===== src/rtl/io_control_unit.sv =====
// rtl/io_control_unit.sv - CPU I/O arbiter between keypad input, seven-segment output and UART programming
//
// Moore FSM that grants one CPU I/O request at a time and stalls the CPU while it is serviced.
// uart_mode overrides everything. When in_req and out_req arrive together they are granted
// round-robin.
//
// Ports:
//   clk, rst_n        clock; asynchronous reset, active HIGH despite the name
//   uart_mode         UART programming active (highest priority)
//   uart_complete     UART transfer finished
//   in_req / in_ack   CPU input request (level) / one-cycle ack, rd_data valid
//   out_req / out_ack CPU output request (level) / one-cycle ack
//   out_data          value the CPU wants displayed
//   input_complete    keypad entry finished (one-cycle pulse)
//   input_data        live keypad value
//   input_enable      enables the input unit
//   cpu_pause         stalls the CPU pipeline
//   rd_data           captured keypad value
//   display_value     value sent to the seven-segment unit
//   display_src       0 idle/CPU-held, 1 keypad echo, 2 UART

`ifndef ISA_WIDTH
`define ISA_WIDTH 32
`endif

module io_control_unit #(
  parameter int DATA_WIDTH  = `ISA_WIDTH,
  parameter int HOLD_CYCLES = 4
) (
  input  logic                  clk,
  input  logic                  rst_n,
  input  logic                  uart_mode,
  input  logic                  uart_complete,
  input  logic                  in_req,
  input  logic                  out_req,
  input  logic [DATA_WIDTH-1:0] out_data,
  input  logic                  input_complete,
  input  logic [DATA_WIDTH-1:0] input_data,
  output logic                  input_enable,
  output logic                  cpu_pause,
  output logic                  in_ack,
  output logic [DATA_WIDTH-1:0] rd_data,
  output logic                  out_ack,
  output logic [DATA_WIDTH-1:0] display_value,
  output logic [1:0]            display_src
);

  typedef enum logic [2:0] {
    IDLE    = 3'd0,
    UART    = 3'd1,
    INPUT   = 3'd2,
    ACK_IN  = 3'd3,
    OUTPUT  = 3'd4,
    ACK_OUT = 3'd5
  } state_t;

  localparam logic GRANT_IN  = 1'b0;
  localparam logic GRANT_OUT = 1'b1;

  // The counter is loaded with HOLD_CYCLES-1 so that OUTPUT lasts exactly HOLD_CYCLES cycles.
  localparam logic [15:0] HOLD_LOAD = 16'(HOLD_CYCLES - 1);

  state_t                state;
  state_t                state_next;
  logic                  last_grant;
  logic [DATA_WIDTH-1:0] display_reg;
  logic [15:0]           counter;

  logic                  enter_input;
  logic                  enter_output;
  logic                  capture_input;

  always_comb begin
    state_next = state;
    if (uart_mode) begin
      // Any pending CPU request is abandoned without an ack.
      state_next = UART;
    end else begin
      case (state)
        IDLE: begin
          if (in_req && out_req) begin
            state_next = (last_grant == GRANT_IN) ? OUTPUT : INPUT;
          end else if (in_req) begin
            state_next = INPUT;
          end else if (out_req) begin
            state_next = OUTPUT;
          end
        end
        UART:    if (uart_complete) state_next = IDLE;
        INPUT:   if (input_complete) state_next = ACK_IN;
        ACK_IN:  state_next = IDLE;
        OUTPUT:  if (counter == 16'd0) state_next = ACK_OUT;
        ACK_OUT: state_next = IDLE;
        default: state_next = IDLE;
      endcase
    end
  end

  assign enter_input   = (state == IDLE) && (state_next == INPUT);
  assign enter_output  = (state == IDLE) && (state_next == OUTPUT);
  assign capture_input = (state == INPUT) && (state_next == ACK_IN);

  always_ff @(posedge clk or posedge rst_n) begin
    if (rst_n) begin
      state       <= IDLE;
      last_grant  <= GRANT_OUT;
      rd_data     <= '0;
      display_reg <= '0;
      counter     <= 16'd0;
    end else begin
      state <= state_next;
      if (enter_input) begin
        last_grant <= GRANT_IN;
      end
      if (enter_output) begin
        last_grant  <= GRANT_OUT;
        display_reg <= out_data;
        counter     <= HOLD_LOAD;
      end else if ((state == OUTPUT) && (counter != 16'd0)) begin
        counter <= counter - 16'd1;
      end
      if (capture_input) begin
        rd_data <= input_data;
      end
    end
  end

  // Outputs depend on the registered state only, so reset clears them immediately.
  always_comb begin
    input_enable  = 1'b0;
    cpu_pause     = 1'b0;
    in_ack        = 1'b0;
    out_ack       = 1'b0;
    display_src   = 2'd0;
    display_value = display_reg;
    case (state)
      UART: begin
        cpu_pause   = 1'b1;
        display_src = 2'd2;
      end
      INPUT: begin
        input_enable  = 1'b1;
        cpu_pause     = 1'b1;
        display_src   = 2'd1;
        display_value = input_data;
      end
      ACK_IN:  in_ack = 1'b1;
      OUTPUT:  cpu_pause = 1'b1;
      ACK_OUT: out_ack = 1'b1;
      default: ;
    endcase
  end

endmodule


===== config.mk =====
export PLATFORM = ihp-sg13g2
export DESIGN_NAME = io_control_unit
export DESIGN_NICKNAME = d
export VERILOG_FILES = /design/src/rtl/io_control_unit.sv
export SDC_FILE = /design/constraint.sdc
export NUM_CORES = 1
export LEC_CHECK = 0
export BUFFER_PORTS_ARGS = -buffer_cell sg13g2_buf_4
export CAP_MARGIN = 10
export CORE_AREA = 20 20 141 144
export CTS_CLUSTER_DIAMETER = 40
export DETAILED_ROUTE_END_ITERATION = 8
export DIE_AREA = 0 0 161 164
export PLACE_DENSITY_LB_ADDON = 0.12
export SYNTH_ARGS = -nofsm -noshare
export SYNTH_HDL_FRONTEND = slang
export SYNTH_SLANG_ARGS = --single-unit

===== constraint.sdc =====
create_clock -name clk -period 4.8 [get_ports clk]
set_input_delay 0.48 -clock clk [delete_from_list [all_inputs] [get_ports clk]]
set_output_delay 0.48 -clock clk [all_outputs]
set_load 0.01 [all_outputs]

==> run_results.csv, run 1 <==
group,metric,value,unit
timing,worstMarginPinSlew,343,ps
logic_synthesis,synthesis.area_per_instance,24.1,um2
drt,metal4RoutedLength,93,um
finish,nFillCells,687,
power,power.static_leakage,395,nW
drt,antenna_violating_nets_post_route,0,
drt,post_drt_via_cell_ratio,5.76,
drt,drt_drc_violations_left,0,
floorplanning,die_x,161,um
clock_network,cts_setup_buffers,0,
worst_setup_path,startpoint_type_of_the_worst_setup_path,"flop",
finish,drive_gt1_frac,0.352,
clock_network,cts_root_buf,"sg13g2_buf_4",
drt,route.vias.total,2748,
worst_setup_path,critPathRequiredTime,4320,ps
status,outcome,"finished with violations",
clock_network,ctsResizeCount,0,
timing,period_minus_slack,2370,ps
logic_synthesis,synthMostInstantiatedCell,"sg13g2_mux2_1",
drt,metal2Wirelength,8220,um
logic_synthesis,yosysSeqAreaShare,0.573,
worst_setup_path,worst_setup_path_end_kind,"primary output",
worst_setup_path,worstSetupPathType,"reg2out",
place,preCtsSetupSlack,2780,ps
floorplanning,design.core.area,14600,um2
worst_setup_path,critPathSlowestCell,"sg13g2_and2_1",
logic_synthesis,synth_seq_cells,84,
clock_network,ctsHtreeMaxLevel,4,
timing,grt_setup_unrepaired,"no",
drt,routed_wirelength,14800,um
drt,avgRoutedWirePerCell,31.1,um
worst_setup_path,worst_path_most_repeated_cell,"sg13g2_buf_1",
clock_network,clock-sinks,84,
timing,clock_skew,12.6,ps
logic_synthesis,netlist_area,7190,um2
worst_setup_path,path_delay_family,"buffers and inverters",
timing,setup_viol_count_final,0,
grt,grt_overflow,0,
status,failing_checks,"fanout limit",
clock_network,tritoncts_clock_tree,"done",
drt,detailed_routed_wire_length_on_metal3,6540,um
clock_network,clk_path_buf_depth,2,
floorplanning,pin_count,141,
floorplanning,effective_utilization_at_floorplan,0.493,
timing,hold_viol_final,0,
worst_setup_path,ordered_list_of_cells_on_the_worst_path,"nor2b_1 > and2_1 > buf_1 > buf_1 > mux2_1 > buf_4",
run,max-cap-violations,0,
timing,max_fanout_violation_count,1,
worst_setup_path,cp_slowest_stage_delay,280,ps
worst_setup_path,path_buf_inv,3,
clock_network,clock_pin_transition_on_the_worst_setup_and_hold_timing_paths,30,ps
grt,antenna_violations_before_repair,0,
finish,antenna_cells_inserted,0,
clock_network,cts_hold_buf,0,
finish,area_of_combinational_cells_with_multiple_inputs,2710,um2
logic_synthesis,yosys_warnings,1,
drt,iteration_0_drc_markers,132,
finish,ff_latch_area,4120,um2
worst_setup_path,ff2ff_setup_slack,3170,ps
grt,grt_pass1_wl,22300,um
floorplanning,rows,32,
logic_synthesis,synth_common_cells,"sg13g2_mux2_1 (96), sg13g2_dfrbpq_1 (84), sg13g2_nor2_1 (14)",
logic_synthesis,synth_area_leader_cell,"sg13g2_dfrbpq_1",
power,ir_drop,1.88,mV
finish,area_delta_synth_final,33.1,%
power,powerDensity,239,nW/um2
timing,timing.fmax,0.422,GHz
floorplanning,die-height,164,um
finish,final_net_count,538,
logic_synthesis,post_synth_inst_count,298,
timing,slew_violations,0,
place,place.gp.congestion,0.554,
logic_synthesis,number_of_nets_produced_by_synthesis,369,
logic_synthesis,ys_types,33,
clock_network,tritoncts_buffer_count,17,
drt,firstDrtPassIters,4,
floorplanning,taps,0,
grt,grt.total_usage,0.0777,
logic_synthesis,synth_top_flop_cell,"sg13g2_dfrbpq_1",
place,post-dp-hpwl,12200,um
timing,max_slew_margin,0.863,
logic_synthesis,yosysTopAreaCellShare,0.573,
timing,fin_crit_sh,0.494,
place,buffer_ports.inserted,140,
grt,grt_start_max_net_pins,17,
hold_path,hold_wc_path_type,"in2reg",
grt,first_global_vias,3054,
worst_setup_path,critical_path_peak_fanout,8,
worst_setup_path,critPathArrivalTime,1890,ps
timing,layout_setup_ws,2430,ps
floorplanning,design.die.area,26400,um2
logic_synthesis,synth.top_cells.by_area,"sg13g2_dfrbpq_1 (57%), sg13g2_mux2_1 (24%), sg13g2_buf_16 (1.9%), sg13g2_nor2_1 (1.4%), sg13g2_nor4_2 (1.2%)",
clock_network,worst_skew_pair.late_latency,340,ps
timing,final.setup.tns,0,ps
==> cell type report <==
class / instances / share of cell area
flip-flops and latches: 84 / 0.430
inverters: 7 / 0.00531
clock inverters: 12 / 0.00683
clock buffers: 17 / 0.0410
multi-input cells: 190 / 0.283
repair buffers: 167 / 0.233
==> layout by cell type (no fill, tap or decap), types with 4 or more instances in the layout <==
master	synthesis	final
sg13g2_buf_4	4	141
sg13g2_mux2_1	96	96
sg13g2_dfrbpq_1	84	84
sg13g2_buf_1	2	27
sg13g2_inv_1	6	18
sg13g2_buf_8	2	16
sg13g2_nor2_1	14	14
sg13g2_nand2_1	9	9
sg13g2_o21ai_1	7	7
sg13g2_a21oi_1	7	7
sg13g2_nand2b_1	6	6
sg13g2_and2_1	5	5
sg13g2_nand3_1	5	5
sg13g2_nor4_1	5	5
sg13g2_xnor2_1	5	5
sg13g2_nor4_2	4	4
sg13g2_nor2b_1	4	4
sg13g2_or2_1	4	4
==> logic make-up after synthesis <==
group / after synthesis / share of synthesized area
AO/OA/AOI/OAI: 15 / 0.0197
XOR/XNOR: 8 / 0.0162
buffers and inverters: 24 / 0.0503
flip-flops: 84 / 0.573
multiplexers: 96 / 0.242
AND/OR/NAND/NOR: 71 / 0.0987
==> worst register-to-register path: cells and delay by family (launching register included) <==
| family | cells | stage delay [ps] |
|---|---|---|
| AO/OA/AOI/OAI | 1 | 140 |
| buffers and inverters | 3 | 530 |
| flip-flops | 1 | 330 |
| multiplexers | 1 | 220 |
| AND/OR/NAND/NOR | 2 | 310 |
==> per-stage QoR <==
step	util	total power, mW	instances	hold slack (ps)	instance area, um2
after floorplan	-	1.53	298	270	7190
after global placement	0.625	1.84	448	287	9100
after detailed placement	0.625	1.85	448	286	9100
after CTS	0.656	2.31	477	280	9560
after global routing	0.656	2.38	477	270	9560
final	0.656	2.28	477	297	9560
==> where the power goes <==
group | switching [mW] | internal [mW]
Sequential | 0.0813 | 1.22
Clock | 0.188 | 0.259
Combinational | 0.189 | 0.349
Total | 0.458 | 1.82
==> routing by layer <==
metal	vias to the layer above	part of all wire	GRT usage
Metal4	0	0.0063	0
Metal1	1470	-	-
Metal3	23	0.44	0.123
Metal2	1255	0.55	0.197
Metal5	-	0	0
==> path summary, 6_finish.rpt <==
check | start | to | cells past startpoint
max reg2reg | state[0] | rd_data[17] | 7
min | uart_mode | state[1] | 2
min reg2reg | counter[15] | counter[15] | 1
max | state[1] | display_value[16] | 6
max in group asynchronous | rst_n | rd_data[28] | 6
min in group asynchronous | rst_n | rd_data[8] | 2
Note: power is estimated with default switching activity, not from simulation.
==> run 2: changes to the inputs <==
==> constraint.sdc (replaced) <==
create_clock -name clk -period 2.19 [get_ports clk]
set_input_delay 0.219 -clock clk [delete_from_list [all_inputs] [get_ports clk]]
set_output_delay 0.219 -clock clk [all_outputs]
set_load 0.01 [all_outputs]
==> run 2 against run 1 <==
The flow still finishes with violations (fanout limit). Total power increased by 120%. Flip-flop and latch count unchanged. Clock skew shrank 9.7 ps. Design area grew 0.25%. Non-clock buffer count grew 3. Via count decreased by 0.87%. Global-route usage is 0.083 points lower. Critical endpoint is now display_value[8]. Largest power group unchanged. Highest routed layer unchanged.
==> run_results.csv, run 2 (synthesis gave the netlist of run 1 again) <==
group,metric,value,unit
drt,antenna_violating_nets_post_route,0,
worst_setup_path,critPathRequiredTime,1970,ps
place,post-dp-hpwl,12100,um
floorplanning,pin_count,141,
timing,setup_viol_count_final,0,
floorplanning,rows,32,
power,power.static_leakage,399,nW
timing,timing.fmax,0.562,GHz
worst_setup_path,critical_path_peak_fanout,8,
timing,slew_violations,0,
timing,period_minus_slack,1780,ps
power,clkPwrFrac,0.195,
worst_setup_path,worst_setup_path_end_kind,"primary output",
clock_network,ctsHtreeMaxLevel,4,
run,max-cap-violations,0,
hold_path,hold_wc_path_type,"in2reg",
drt,drt_drc_violations_left,0,
floorplanning,design.core.area,14600,um2
floorplanning,taps,0,
clock_network,ctsResizeCount,0,
clock_network,clock-sinks,84,
drt,iteration_0_drc_markers,100,
drt,avgRoutedWirePerCell,30.8,um
finish,antenna_cells_inserted,0,
grt,grt_start_max_net_pins,17,
clock_network,cts_hold_buf,0,
clock_network,tritoncts_buffer_count,17,
status,failing_checks,"fanout limit",
timing,final.setup.tns,0,ps
timing,max_fanout_violation_count,1,
power,powerDensity,520,nW/um2
worst_setup_path,startpoint_type_of_the_worst_setup_path,"flop",
drt,firstDrtPassIters,4,
grt,grt_overflow,0,
clock_network,cts_root_buf,"sg13g2_buf_4",
finish,final_net_count,541,
drt,post_drt_via_cell_ratio,5.68,
timing,fin_crit_sh,0.813,
place,preCtsSetupSlack,721,ps
power,ir_drop,8.68,mV
drt,route.vias.total,2724,
drt,routed_wirelength,14800,um
status,outcome,"finished with violations",
finish,area_delta_synth_final,33.4,%
finish,nFillCells,651,
finish,drive_gt1_frac,0.352,
floorplanning,die_x,161,um
floorplanning,die-height,164,um
finish,fin_area,9580,um2
grt,antenna_violations_before_repair,0,
clock_network,clock_pin_transition_on_the_worst_setup_and_hold_timing_paths,30,ps
place,buffer_ports.inserted,140,
clock_network,worst_skew_pair.late_latency,330,ps
floorplanning,design.die.area,26400,um2
timing,clock_skew,2.91,ps
grt,grt.total_usage,0.0769,
timing,layout_setup_ws,410,ps
timing,max_slew_margin,0.853,
timing,hold_viol_final,0,
worst_setup_path,worstSetupPathType,"reg2out",
power,internal-power,4.00,mW
power,power.share.sequential,0.570,
timing,worstMarginPinSlew,369,ps
place,placed_area,9130,um2
clock_network,cts_setup_buffers,0,
clock_network,tritoncts_clock_tree,"done",
power,power_switching_share,0.198,
worst_setup_path,critPathArrivalTime,1560,ps
floorplanning,effective_utilization_at_floorplan,0.493,
grt,first_global_vias,3010,
place,place.gp.congestion,0.562,
clock_network,clk_path_buf_depth,2,
timing,grt_setup_unrepaired,"no",
power,combinationalPowerShare,0.236,
finish,most_frequent_cells_in_the_layout,"sg13g2_buf_4 (141), sg13g2_mux2_1 (96), sg13g2_dfrbpq_1 (84)",
power,power.switching,0.988,mW
finish,layout_commonest_cell,"sg13g2_buf_4",
grt,grt_pass1_wl,22000,um
==> run 2: path summary, 6_finish.rpt <==
path	start	endpoint	slack [ps]	cells after the start
min in group asynchronous	rst_n	rd_data[8]	280	3
max in group asynchronous	rst_n	rd_data[2]	1370	5
hold reg to reg	counter[15]	counter[15]	310	1
setup reg to reg	state[1]	rd_data[5]	770	5
setup / recovery	state[1]	display_value[8]	410	5
hold / removal	uart_mode	state[1]	40	2
==> run 2: power by group through the flow <==
stage	Clock (mW)	Sequential (mW)	Combinational, mW
after detailed placement	0	2.87	1.19
after CTS	0.988	2.85	1.20
after global routing	1.05	2.88	1.26
after floorplan	0	2.86	0.504
after global placement	0	2.86	1.18
final	0.971	2.84	1.17
==> run 2: cell type report <==
| cell class | count | area (um2) | share of cell area |
|---|---|---|---|
| sequential | 84 | 4120 | 0.429 |
| timing repair buffer | 170 | 2250 | 0.235 |
| multi-input combinational | 190 | 2710 | 0.283 |
| inverter | 7 | 50.8 | 0.00530 |
| clock inverter | 12 | 65.3 | 0.00682 |
| clock buffer | 17 | 392 | 0.0409 |
==> run 2: metal layers <==
metal   routed length (um)  GRT usage
Metal2                7980      0.192
Metal3                6760      0.124
Metal4                  70          0
Metal5                   0          0
==> run 2: worst max-delay path: stages (launching register included) <==
cell	delay (ps)
sg13g2_dfrbpq_1	250
sg13g2_nor2b_1	190
sg13g2_and2_1	210
sg13g2_buf_1	260
sg13g2_mux2_1	230
sg13g2_buf_4	90
==> run 2: stage by stage <==
stage / instances / total power, mW / hold slack (ps) / util
2_1_floorplan: 298 / 3.36 / 270 / -
3_3_place_gp: 451 / 4.03 / 287 / 0.626
3_5_place_dp: 451 / 4.06 / 287 / 0.626
4_1_cts: 480 / 5.03 / 34.4 / 0.658
5_1_grt: 480 / 5.19 / 16.7 / 0.658
6_report: 480 / 4.99 / 38.6 / 0.658
==> run 3: changes to the inputs <==
==> constraint.sdc (replaced) <==
create_clock -name clk -period 1.8 [get_ports clk]
set_input_delay 0.18 -clock clk [delete_from_list [all_inputs] [get_ports clk]]
set_output_delay 0.18 -clock clk [all_outputs]
set_load 0.01 [all_outputs]
==> run 3 against run 2 <==
The flow still finishes with violations (fanout limit). Setup slack got worse by 280 ps. Critical endpoint is now display_value[5]. Core utilization up 0.47 points. Total power up 22%. Flip-flop and latch count did not move. Count of clock-buffer cells in the layout did not move. Clock skew shrank 0.94 ps. Cell count increased by 1.0%. Sequential power increased by 22%. Sequential share of layout area shrank 0.31 points. Non-clock buffer count is 5 higher. Wire length grew 0.65%. First-iteration DRC count increased by 6.0%.
==> run_results.csv, run 3 (synthesis gave the netlist of run 1 again) <==
group,metric,value,unit
clock_network,tritoncts_clock_tree,"done",
worst_setup_path,worst_setup_path_end_kind,"primary output",
worst_setup_path,path_buf_inv,2,
floorplanning,taps,0,
worst_setup_path,worstReg2RegEnd,"rd_data[19]",
hold_path,whs_endpoint,"display_reg[11]",
drt,iteration_0_drc_markers,106,
timing,max_fanout_violation_count,1,
floorplanning,effective_utilization_at_floorplan,0.493,
timing,period_minus_slack,1670,ps
finish,ff_latch_area,4120,um2
power,total_power,6.08,mW
finish,area_of_combinational_cells_with_multiple_inputs,2710,um2
finish,antenna_cells_inserted,0,
finish,most_frequent_cells_in_the_layout,"sg13g2_buf_4 (141), sg13g2_mux2_1 (96), sg13g2_dfrbpq_1 (84)",
power,ir_drop,13.1,mV
drt,post_drt_via_cell_ratio,5.68,
timing,fin_crit_sh,0.926,
worst_setup_path,critPathRequiredTime,1620,ps
finish,layout_commonest_cell,"sg13g2_buf_4",
clock_network,worst_skew_pair.late_latency,330,ps
clock_network,clk_path_buf_depth,2,
clock_network,tritoncts_buffer_count,17,
floorplanning,die_x,161,um
floorplanning,die-height,164,um
worst_setup_path,ordered_list_of_cells_on_the_worst_path,"nor2b_1 > and2_2 > buf_1 > mux2_1 > buf_4",
worst_setup_path,r2r_start,"state[1]",
power,powerDensity,630,nW/um2
worst_setup_path,critical_path_peak_fanout,8,
worst_setup_path,cp_slowest_stage_delay,250,ps
grt,grt.total_usage,0.0768,
place,buffer_ports.inserted,140,
status,failing_checks,"fanout limit",
timing,clock_skew,1.97,ps
clock_network,cts_root_buf,"sg13g2_buf_4",
grt,grt_overflow,0,
worst_setup_path,worstSetupPathType,"reg2out",
hold_path,worst_hold_startpoint,"out_data[11]",
place,place.gp.congestion,0.556,
floorplanning,pin_count,141,
floorplanning,design.die.area,26400,um2
worst_setup_path,startpoint_type_of_the_worst_setup_path,"flop",
drt,firstDrtPassIters,4,
grt,grt_start_max_net_pins,17,
clock_network,clock-sinks,84,
floorplanning,rows,32,
clock_network,cts_setup_buffers,0,
finish,finalCoreUtilization,0.662,
drt,routed_wirelength,14900,um
place,placed_area,9170,um2
status,outcome,"finished with violations",
drt,drt_drc_violations_left,0,
drt,antenna_violating_nets_post_route,0,
floorplanning,design.core.area,14600,um2
worst_setup_path,ff2ff_setup_slack,390,ps
timing,timing.fmax,0.600,GHz
drt,route.vias.total,2757,
power,power.static_leakage,392,nW
worst_setup_path,ff2ff_path_depth,5,
finish,area_delta_synth_final,34.3,%
finish,final_net_count,546,
run,max-cap-violations,0,
timing,setup_viol_count_final,0,
timing,layout_setup_ws,132,ps
finish,instances_no_fill,485,
hold_path,hold_wc_path_type,"in2reg",
clock_network,clock_pin_transition_on_the_worst_setup_and_hold_timing_paths,40,ps
grt,antenna_violations_before_repair,0,
timing,slew_violations,0,
worst_setup_path,critPathSlowestCell,"sg13g2_dfrbpq_1",
clock_network,ctsHtreeMaxLevel,4,
timing,worstMarginPinSlew,339,ps
finish,drive_gt1_frac,0.359,
timing,hold_viol_final,0,
timing,final.setup.tns,0,ps
place,dp.cells,455,
place,post-dp-hpwl,12300,um
worst_setup_path,path_delay_family,"simple AND/OR/NAND/NOR gates",
timing,grt_setup_unrepaired,"no",
worst_setup_path,critPathArrivalTime,1490,ps
place,preCtsSetupSlack,379,ps
finish,fin_area,9650,um2
timing,whs,34.4,ps
timing,max_slew_margin,0.865,
grt,first_global_vias,3099,
hold_path,hold_depth,2,
grt,grt_pass1_wl,22400,um
finish,nFillCells,677,
drt,avgRoutedWirePerCell,30.7,um
run 3: worst max path at each step:
stage | startpoint | end | slack, ps | depth (start not counted)
final | state[1] | display_value[5] | 130 | 5
after detailed placement | state[1] | display_value[27] | 380 | 5
after global placement | state[1] | display_value[16] | 450 | 5
after floorplan | rst_n | counter[0] | 680 | 1
after global routing | state[1] | display_value[3] | 30 | 5
after CTS | state[1] | display_value[27] | 10 | 5
run 3: layer usage:
| layer | part of all wire | global-route usage | wire [um] | vias up |
|---|---|---|---|---|
| Metal1 | - | - | - | 1485 |
| Metal3 | 0.43 | 0.119 | 6450 | 6 |
| Metal5 | 0 | 0 | 0 | - |
| Metal2 | 0.57 | 0.198 | 8440 | 1266 |
| Metal4 | 0.0010 | 0 | 15 | 0 |
run 3: area by class of cell:
class | instances | area share
Multi-Input combinational cell | 190 | 0.281
Timing Repair Buffer | 175 | 0.240
Sequential cell | 84 | 0.426
Clock inverter | 12 | 0.00677
Inverter | 7 | 0.00545
Clock buffer | 17 | 0.0406
run 3: worst reg2reg max path: cells and delay by family (launching register included):
kind / cells / stage delay (ps)
DFF: 1 / 250
AOI/OAI and AO/OA: 1 / 140
buffers and inverters: 1 / 270
and+or+nand+nor: 2 / 410
muxes: 1 / 220
run 3: timing repair:
action / 4_1_cts / 5_1_grt
resized for setup: 0 / 4
hold endpoints to repair: 2 / 0
hold buffers: 1 / 0
setup endpoints to repair: 0 / 29
run 3: where the power goes:
group,internal [mW],switching [mW],total (mW)
combinational,0.935,0.514,1.45
clock,0.690,0.484,1.17
sequential,3.24,0.213,3.46
total,4.87,1.21,6.08
